[config.mk]
export PLATFORM = ihp-sg13g2
export DESIGN_NAME = id_ex_stage
export DESIGN_NICKNAME = d
export VERILOG_FILES = /design/src/rtl/id_ex_stage.sv
export SDC_FILE = /design/constraint.sdc
export NUM_CORES = 1
export LEC_CHECK = 0
export ABC_AREA = 1
export BUFFER_PORTS_ARGS = -buffer_cell sg13g2_buf_2
export CAP_MARGIN = 20
export CORE_AREA = 22 22 212 215
export DETAILED_ROUTE_END_ITERATION = 8
export DIE_AREA = 0 0 234 237
export HOLD_SLACK_MARGIN = 0.08
export PLACE_DENSITY = 0.83
export SYNTH_ARGS = -nofsm -noshare
export SYNTH_HDL_FRONTEND = slang
export SYNTH_SLANG_ARGS = --single-unit
[constraint.sdc]
create_clock -name clk -period 1.4 [get_ports clk]
set_clock_uncertainty 0.1 [all_clocks]
set_input_delay 0.14 -clock clk [delete_from_list [all_inputs] [get_ports clk]]
set_output_delay 0.14 -clock clk [all_outputs]
set_load 0.02 [all_outputs]
[src/rtl/id_ex_stage.sv]
// rtl/id_ex_stage.sv - ID/EX pipeline register with operand forwarding and load-use detection
//
// Purpose:
//   Latches the decoded instruction from ID and presents forwarded ALU operands,
//   the registered ALU op and the MEM/WB control bits to EX. Detects a load-use
//   dependency against the instruction in EX and raises hazard_stall so that ID
//   and the PC hold for one cycle while a bubble is inserted.
//
// Ports:
//   clk, rst_n                 clock, synchronous active-low reset
//   stall                      downstream hold, register keeps its contents
//   flush                      squash, next EX state is a bubble
//   id_*                       decoded instruction fields from ID
//   mem_reg_write/rd/result    EX/MEM write-back source for forwarding
//   wb_reg_write/rd/result     MEM/WB write-back source for forwarding/bypass
//   alu_a, alu_b, alu_control  ALU operands and op for EX
//   ex_store_data              forwarded rt value for stores
//   ex_dest, ex_valid, ex_*    registered destination and control bits
//   hazard_stall               load-use detected, ID/PC must hold this cycle
module id_ex_stage #(
  parameter int DATA_W = 32,
  parameter int RA_W   = 5
) (
  input  logic              clk,
  input  logic              rst_n,
  input  logic              stall,
  input  logic              flush,
  input  logic              id_valid,
  input  logic [DATA_W-1:0] id_rs_data,
  input  logic [DATA_W-1:0] id_rt_data,
  input  logic [DATA_W-1:0] id_imm,
  input  logic [RA_W-1:0]   id_rs,
  input  logic [RA_W-1:0]   id_rt,
  input  logic [RA_W-1:0]   id_rd,
  input  logic [2:0]        id_alu_control,
  input  logic              id_alu_src,
  input  logic              id_reg_dst,
  input  logic              id_reg_write,
  input  logic              id_mem_read,
  input  logic              id_mem_write,
  input  logic              id_mem_to_reg,
  input  logic              id_branch,
  input  logic              mem_reg_write,
  input  logic [RA_W-1:0]   mem_rd,
  input  logic [DATA_W-1:0] mem_result,
  input  logic              wb_reg_write,
  input  logic [RA_W-1:0]   wb_rd,
  input  logic [DATA_W-1:0] wb_result,
  output logic [DATA_W-1:0] alu_a,
  output logic [DATA_W-1:0] alu_b,
  output logic [2:0]        alu_control,
  output logic [DATA_W-1:0] ex_store_data,
  output logic [RA_W-1:0]   ex_dest,
  output logic              ex_valid,
  output logic              ex_reg_write,
  output logic              ex_mem_read,
  output logic              ex_mem_write,
  output logic              ex_mem_to_reg,
  output logic              ex_branch,
  output logic              hazard_stall
);

  logic              valid_q, valid_d;
  logic              reg_write_q, reg_write_d;
  logic              mem_read_q, mem_read_d;
  logic              mem_write_q, mem_write_d;
  logic              mem_to_reg_q, mem_to_reg_d;
  logic              branch_q, branch_d;
  logic [2:0]        alu_control_q, alu_control_d;
  logic              alu_src_q, alu_src_d;
  logic [RA_W-1:0]   rs_q, rs_d;
  logic [RA_W-1:0]   rt_q, rt_d;
  logic [RA_W-1:0]   dest_q, dest_d;
  logic [DATA_W-1:0] rs_data_q, rs_data_d;
  logic [DATA_W-1:0] rt_data_q, rt_data_d;
  logic [DATA_W-1:0] imm_q, imm_d;

  // A write-back source only counts when it writes a non-zero register.
  logic mem_wr_live, wb_wr_live;
  assign mem_wr_live = mem_reg_write && (mem_rd != '0);
  assign wb_wr_live  = wb_reg_write  && (wb_rd  != '0);

  assign hazard_stall = valid_q && mem_read_q && (dest_q != '0) && id_valid &&
                        ((dest_q == id_rs) || (dest_q == id_rt));

  always_comb begin
    valid_d       = valid_q;
    reg_write_d   = reg_write_q;
    mem_read_d    = mem_read_q;
    mem_write_d   = mem_write_q;
    mem_to_reg_d  = mem_to_reg_q;
    branch_d      = branch_q;
    alu_control_d = alu_control_q;
    alu_src_d     = alu_src_q;
    rs_d          = rs_q;
    rt_d          = rt_q;
    dest_d        = dest_q;
    rs_data_d     = rs_data_q;
    rt_data_d     = rt_data_q;
    imm_d         = imm_q;

    if (flush || (!stall && hazard_stall)) begin
      // Bubble: data fields keep stale values, only control is cleared.
      valid_d       = 1'b0;
      reg_write_d   = 1'b0;
      mem_read_d    = 1'b0;
      mem_write_d   = 1'b0;
      mem_to_reg_d  = 1'b0;
      branch_d      = 1'b0;
      alu_control_d = 3'b000;
    end else if (stall) begin
      // A write-back landing while held must not be lost once EX resumes.
      if (wb_wr_live && (wb_rd == rs_q)) rs_data_d = wb_result;
      if (wb_wr_live && (wb_rd == rt_q)) rt_data_d = wb_result;
    end else begin
      valid_d       = id_valid;
      reg_write_d   = id_valid && id_reg_write;
      mem_read_d    = id_valid && id_mem_read;
      mem_write_d   = id_valid && id_mem_write;
      mem_to_reg_d  = id_valid && id_mem_to_reg;
      branch_d      = id_valid && id_branch;
      alu_control_d = id_valid ? id_alu_control : 3'b000;
      alu_src_d     = id_alu_src;
      rs_d          = id_rs;
      rt_d          = id_rt;
      dest_d        = id_reg_dst ? id_rd : id_rt;
      imm_d         = id_imm;
      // The register file is read before WB writes it, so bypass on capture.
      rs_data_d     = (wb_wr_live && (wb_rd == id_rs)) ? wb_result : id_rs_data;
      rt_data_d     = (wb_wr_live && (wb_rd == id_rt)) ? wb_result : id_rt_data;
    end
  end

  always_ff @(posedge clk) begin
    if (!rst_n) begin
      valid_q       <= 1'b0;
      reg_write_q   <= 1'b0;
      mem_read_q    <= 1'b0;
      mem_write_q   <= 1'b0;
      mem_to_reg_q  <= 1'b0;
      branch_q      <= 1'b0;
      alu_control_q <= 3'b000;
      alu_src_q     <= 1'b0;
      rs_q          <= '0;
      rt_q          <= '0;
      dest_q        <= '0;
      rs_data_q     <= '0;
      rt_data_q     <= '0;
      imm_q         <= '0;
    end else begin
      valid_q       <= valid_d;
      reg_write_q   <= reg_write_d;
      mem_read_q    <= mem_read_d;
      mem_write_q   <= mem_write_d;
      mem_to_reg_q  <= mem_to_reg_d;
      branch_q      <= branch_d;
      alu_control_q <= alu_control_d;
      alu_src_q     <= alu_src_d;
      rs_q          <= rs_d;
      rt_q          <= rt_d;
      dest_q        <= dest_d;
      rs_data_q     <= rs_data_d;
      rt_data_q     <= rt_data_d;
      imm_q         <= imm_d;
    end
  end

  // Forwarding: MEM is the younger result, so it wins over WB.
  always_comb begin
    alu_a = rs_data_q;
    if (mem_wr_live && (mem_rd == rs_q))     alu_a = mem_result;
    else if (wb_wr_live && (wb_rd == rs_q))  alu_a = wb_result;

    ex_store_data = rt_data_q;
    if (mem_wr_live && (mem_rd == rt_q))     ex_store_data = mem_result;
    else if (wb_wr_live && (wb_rd == rt_q))  ex_store_data = wb_result;
  end

  assign alu_b         = alu_src_q ? imm_q : ex_store_data;
  assign alu_control   = alu_control_q;
  assign ex_dest       = dest_q;
  assign ex_valid      = valid_q;
  assign ex_reg_write  = reg_write_q;
  assign ex_mem_read   = mem_read_q;
  assign ex_mem_write  = mem_write_q;
  assign ex_mem_to_reg = mem_to_reg_q;
  assign ex_branch     = branch_q;

endmodule

==> impl_metrics.toml, run 1 <==
[status]
status = "finished, violations left"
violations = "fanout limit, setup timing"

[synth]
synth_area_per_cell_um2 = 11.5
synth_mux_area_share_pct = 0
ys_seq_elements = 121
netlist_area_um2 = 20200
synth_compound_area_share_pct = 3.71
synth_xor_area_share_pct = 2.73
synth_largest_area_cell = "dfrbpq_1"
synthTopCellsByArea = "dfrbpq_1 (29%), nand2_1 (14%), nand3_1 (13%)"
yosys.area_share.simple_pct = 51.0
synth_cell_types = 26
yosysSeqAreaShare_pct = 29.3
synth_comb_area_leader = "simple AND/OR/NAND/NOR gates"
syn_inst = 1757
synth_top_cell_area_share_pct = 29.3
ys_warn_count = 1

[finish]
fin_cells = 2762
antennaDiodeCount = 0
utilization_pct = 96.3
largestRegisters = "imm_q x32, rs_data_q x32, rt_data_q x32"
area_growth_pct = 70.8
layout-drive-gt1-share_pct = 33.6
final_nets = 2959

[floorplanning]
die_w_um = 234
initial_core_util_pct = 56.4
die_y_um = 237
die_area_um2 = 55500
tapCellCount = 0
core_um2 = 35800
row_count = 50
ioPinCount = 313

[grt]
grt-ovfl-total = 0
grt_max_degree = 17
gr-usage-all-layers_pct = 20.8
grt_first_pass_wirelength_um = 129000
grt_pass1_vias = 16500
antenna_found_initial = 0

[placement]
portBuffers = 312
placed_cells = 2435
hpwl_um = 53600
gp_congestion = 0.612

[setup_path]
crit_arrival_ns = 2.00
worstPathMaxFanout = 5
critPathLaunchType = "register"
startpoint = "rt_q[4]$_SDFFE_PN0P_"
crit_end = "alu_b[8]"
cpMostUsedCell = "nand2_2"
criticalPathCategory = "register to primary output"
cp_data_required_time_ns = 1.16
slowest_stage = "nand3_1"
reg2reg_to = "rt_data_q[21]$_SDFFE_PN0N_"
r2r_setup_slack_ns = -0.82
cpPeakStageDelay_ns = 0.22
path_cells = "xnor2_1 > nand2_1 > nor3_2 > buf_8 > nand2_2 > buf_8 > nand2_2 > nand2_2 > nand2_2 > nand3_1 > nand2_2 > buf_8"
end_kind = "primary output"
r2r-start = "rt_q[4]$_SDFFE_PN0P_"
worstRegToRegCells = 19

[clock_network]
clkLatencyLatePin_ns = 0.39
cts_tree = "built"
htree_levels = 5
clock_path_buffers = 3
clkTransAtPathRegs_ns = 0.03
cts_root_buffer = "buf_8"
cts_made_buffers = 49
clkSinkCount = 121

[pwr]
p_per_area_nw_per_um2 = 411
vdd_drop_max_v = 0.0107
p_total_mw = 14.2
power_leakage_nw = 640

[timing]
min_period_ns = 2.24
tightest_slew_ns = 0.387
setup_slack_ns = -0.838
setup_viol = 218
relSlewSlack_pct = 84.6
fmax_mhz = 447
period_share_pct = 160
rsz0062_at_grt = "yes"
drv_slew = 0
hold_viol = 0
drv_fanout = 1

[route]
drtIter0Drc = 3562
drc = 0
routed_wl_um = 120000
ant_nets = 0
dr.pass1.iters = 7
vias = 20500
vias_per_cell = 7.44
wl_per_cell_um = 43.4

[hold_path]
hp-class = "input port to register"

[flow_run]
cap_violations = 0
==> area by class of cell <==
cell class / instances / area [um^2]
clock buffer: 49 / 1500
clock inverter: 7 / 38.1
fill: 368 / 1340
inverter: 184 / 1050
multi-input combinational: 1318 / 12400
sequential: 121 / 5950
tie: 121 / 878
timing repair buffer: 962 / 12700
==> Yosys cell counts <==
master    count
nor3_1        5
buf_2        31
nor3_2        4
tiehi         1
buf_8        25
nor2_1      144
nand2_1     380
nand2_2     116
a21oi_1      73
dfrbpq_1    121
inv_2         4
buf_1        48
nand3_1     297
nor2b_2       1
a22oi_1       8
nor2b_1      74
xor2_1       10
nor2_2       33
nand4_1      43
nand2b_1     68
buf_4        29
inv_1       179
and2_1       33
and3_1        1
inv_4         1
xnor2_1      28
==> power breakdown <==
group	internal, mW	switching [mW]	total, mW
clock network	3.41	1.81	5.22
registers	4.94	0.104	5.05
logic	1.73	2.18	3.90
==> critical path, delay by kind of cell, from the launching register on <==
kind                   cells  cell delay, ns
AND/OR/NAND/NOR            8            0.88
buffers and inverters      3            0.36
flip-flops                 1            0.20
XOR/XNOR                   1            0.16
==> kinds of logic (layout without fill, tap and decap cells) <==
group / Yosys count / in the layout
other cells: 1 / 121
buf+inv: 317 / 1202
flops: 121 / 121
xor+xnor: 38 / 38
compound gates: 81 / 81
simple gates: 1199 / 1199
==> timing repair <==
action	in CTS	in global routing
setup buffers	73	105
gates resized for setup	103	352
hold endpoints to repair	119	1
setup endpoints to repair	191	218
hold buffers	139	1
pin swaps	36	125
==> layout by cell type, fill, tap and decap left out, drive strengths merged <==
master and count:
xor2 10, inv 191, nor3 9, buf 871, nand3 297, and3 1
nand4 43, dlygate4sd3 140, a21oi 73, dfrbpq 121, xnor2 28, nand2b 68
nand2 496, nor2 177, and2 33, tiehi 121, a22oi 8, nor2b 75
==> stage by stage <==
step / setup slack (ns) / setup TNS (ns) / hold WS, ns / cell area [um^2]
3_3_place_gp: -0.174 / -16.99 / 0.197 / 26400
2_1_floorplan: 0.0932 / 0 / 0.160 / 21100
5_1_grt: -0.881 / -109.59 / 0.121 / 34500
6_report: -0.838 / -103.05 / 0.133 / 34500
3_5_place_dp: -0.472 / -32.87 / 0.199 / 26400
4_1_cts: -0.561 / -49.42 / 0.0834 / 31400
==> worst min-delay path by stage <==
stage | start | to | slack [ns] | cells past startpoint
4_1_cts | id_rs_data[23] | rs_data_q[23]$_SDFFE_PN0N_ | 0.08 | 5
6_report | wb_result[6] | rs_data_q[6]$_SDFFE_PN0N_ | 0.13 | 6
2_1_floorplan | id_valid | ex_valid$_SDFFE_PP0N_ | 0.16 | 2
3_5_place_dp | imm_q[12]$_SDFFE_PN0P_ | imm_q[12]$_SDFFE_PN0P_ | 0.20 | 2
3_3_place_gp | imm_q[18]$_SDFFE_PN0P_ | imm_q[18]$_SDFFE_PN0P_ | 0.20 | 2
5_1_grt | id_rs_data[23] | rs_data_q[23]$_SDFFE_PN0N_ | 0.12 | 5
==> layer usage <==
| metal | GRT usage [%] | part of all wire [%] | vias up | routed length (um) |
|---|---|---|---|---|
| Metal3 | 26.9 | 33 | 3558 | 40000 |
| Metal4 | 8.90 | 29 | 464 | 34700 |
| Metal1 | - | - | 7504 | - |
| Metal5 | 0.0623 | 2.3 | - | 2720 |
| Metal2 | 51.6 | 35 | 9023 | 42500 |
(Power assumes the default switching activity.)
==> inputs of run 2 (changes only) <==
CELL_PAD_IN_SITES_DETAIL_PLACEMENT = 2   (was unset)
CELL_PAD_IN_SITES_GLOBAL_PLACEMENT = 2   (was unset)
CORE_AREA = 22 22 275 278   (was 22 22 212 215)
DIE_AREA = 0 0 297 300   (was 0 0 234 237)
PLACE_DENSITY = unset   (was 0.83)
PLACE_DENSITY_LB_ADDON = 0.1   (was unset)
==> impl_metrics.toml, run 2 (synthesis results as in run 1) <==
[timing]
period_share_pct = 150
drv_slew = 0
drv_fanout = 1
fmax_mhz = 475
hold_viol = 0
setup_viol = 218
tightest_slew_ns = 0.320
min_period_ns = 2.10
setup_slack_ns = -0.705
rsz0062_at_grt = "yes"
relSlewSlack_pct = 87.3

[setup_path]
worstRegToRegCells = 19
critPathLaunchType = "register"
cpMostUsedCell = "buf_1"
cp_data_required_time_ns = 1.57
crit_arrival_ns = 2.27
end_kind = "register"
path_cells = "xnor2_1 > nand2_1 > nor3_2 > buf_8 > buf_16 > buf_8 > buf_16 > buf_16 > nand3_1 > buf_1 > buf_1 > buf_1 > buf_1 > buf_1 > buf_1 > nand3_1 > nand2_1 > nor2b_1 > nor2_2"
criticalPathCategory = "register to register"
crit_buf_inv = 11
worstPathMaxFanout = 8
cpPeakStageDelay_ns = 0.21
crit_cells = 19
crit_family = "buffers and inverters"
slowest_stage = "dfrbpq_2"

[clock_network]
clock_path_buffers = 3
clkTransAtPathRegs_ns = 0.03
clkSinkCount = 121
cts_tree = "built"
clkLatencyLatePin_ns = 0.39
cts_root_buffer = "buf_8"
cts_made_buffers = 49
htree_levels = 5

[pwr]
power_leakage_nw = 2090
p_per_area_nw_per_um2 = 392
vdd_drop_max_v = 0.0164
p_total_mw = 14.0

[finish]
final_cell_mix = "buf_1 (316), buf_2 (306), nand3_1 (297)"
final_nets = 2982
antennaDiodeCount = 0
layout-drive-gt1-share_pct = 37.4
fin_area_um2 = 35700
area_growth_pct = 76.8
largestRegisters = "imm_q x32, rs_data_q x32, rt_data_q x32"
layout_commonest_cell = "buf_1"

[route]
top_layer = "Metal4"
routed-wl-metal4_um = 5710
wl_per_cell_um = 38.7
ant_nets = 0
dr.pass1.iters = 5
vias_per_cell = 5.92
drc = 0
wl_metal2_um = 58800
vias = 16500
routed_wl_um = 108000
metal3WireLength_um = 43300
drtIter0Drc = 1182

[floorplanning]
initial_core_util_pct = 31.6
die_y_um = 300
ioPinCount = 313
tapCellCount = 0
die_area_um2 = 89100
core_um2 = 63900
die_w_um = 297
row_count = 67

[grt]
antenna_found_initial = 0
grt_max_degree = 17
grt_pass1_vias = 16800
grt_first_pass_wirelength_um = 140000
gr-usage-all-layers_pct = 13.9
grt-ovfl-total = 0

[status]
violations = "fanout limit, setup timing"
status = "finished, violations left"

[placement]
gp_congestion = 0.595
portBuffers = 312
hpwl_um = 64000
place_area_um2 = 26800

[hold_path]
hold_depth = 6
hp-class = "input port to register"

[flow_run]
cap_violations = 0
run 2: path summary, 6_finish.rpt:
| path | start | end | slack, ns |
|---|---|---|---|
| min | wb_result[16] | rs_data_q[16]$_SDFFE_PN0N_ | 0.13 |
| max | rs_q[4]$_SDFFE_PN0P_ | rs_data_q[21]$_SDFFE_PN0N_ | -0.70 |
| min reg2reg | imm_q[12]$_SDFFE_PN0P_ | imm_q[12]$_SDFFE_PN0P_ | 0.21 |
| max reg2reg | rs_q[4]$_SDFFE_PN0P_ | rs_data_q[21]$_SDFFE_PN0N_ | -0.70 |
run 2: metal layers:
metal | up-vias | track usage, %
Metal2 | 8347 | 36.4
Metal4 | 0 | 0.467
Metal1 | 7535 | -
Metal5 | - | 0
Metal3 | 607 | 20.7
run 2: power breakdown:
part | internal [mW] | switching [mW]
clock | 3.41 | 1.74
sequential | 4.95 | 0.0872
combinational | 1.83 | 1.96
total | 10.2 | 3.79
run 2: worst reg2reg max path, stage by stage, from the launching register on:
cell,delay (ns)
dfrbpq_2,0.21
xnor2_1,0.11
nand2_1,0.11
nor3_2,0.13
buf_8,0.12
buf_16,0.07
buf_8,0.07
buf_16,0.07
buf_16,0.07
nand3_1,0.12
buf_1,0.10
buf_1,0.06
buf_1,0.07
buf_1,0.08
buf_1,0.09
buf_1,0.09
nand3_1,0.04
nand2_1,0.07
nor2b_1,0.12
nor2_2,0.07
run 2: through the flow:
stage / setup slack [ns] / instances / TNS, ns / hold slack, ns / utilization (%)
2_1_floorplan: 0.0932 / 1877 / 0 / 0.160 / -
3_3_place_gp: -0.260 / 2452 / -28.10 / 0.198 / 41.9
3_5_place_dp: -0.344 / 2452 / -36.38 / 0.203 / 41.9
4_1_cts: -0.640 / 2764 / -69.54 / 0.0803 / 52.0
5_1_grt: -0.811 / 2785 / -111.93 / 0.123 / 55.8
6_report: -0.705 / 2785 / -91.31 / 0.131 / 55.8
run 2: area by class of cell:
cell class	count	area [um^2]
tie cells	121	878
multi-input cells	1318	12800
clock inverters	7	38.1
inverters	184	1060
flip-flops and latches	121	5950
clock buffers	49	1500
repair buffers	985	13500
fillers	4120	28200
run 2: repair_timing:
item	4_1_cts	5_1_grt
hold buffers	146	0
resized for setup	207	364
setup buffers	136	99
setup endpoints to repair	205	218
pin swaps	73	147
hold endpoints to repair	119	0
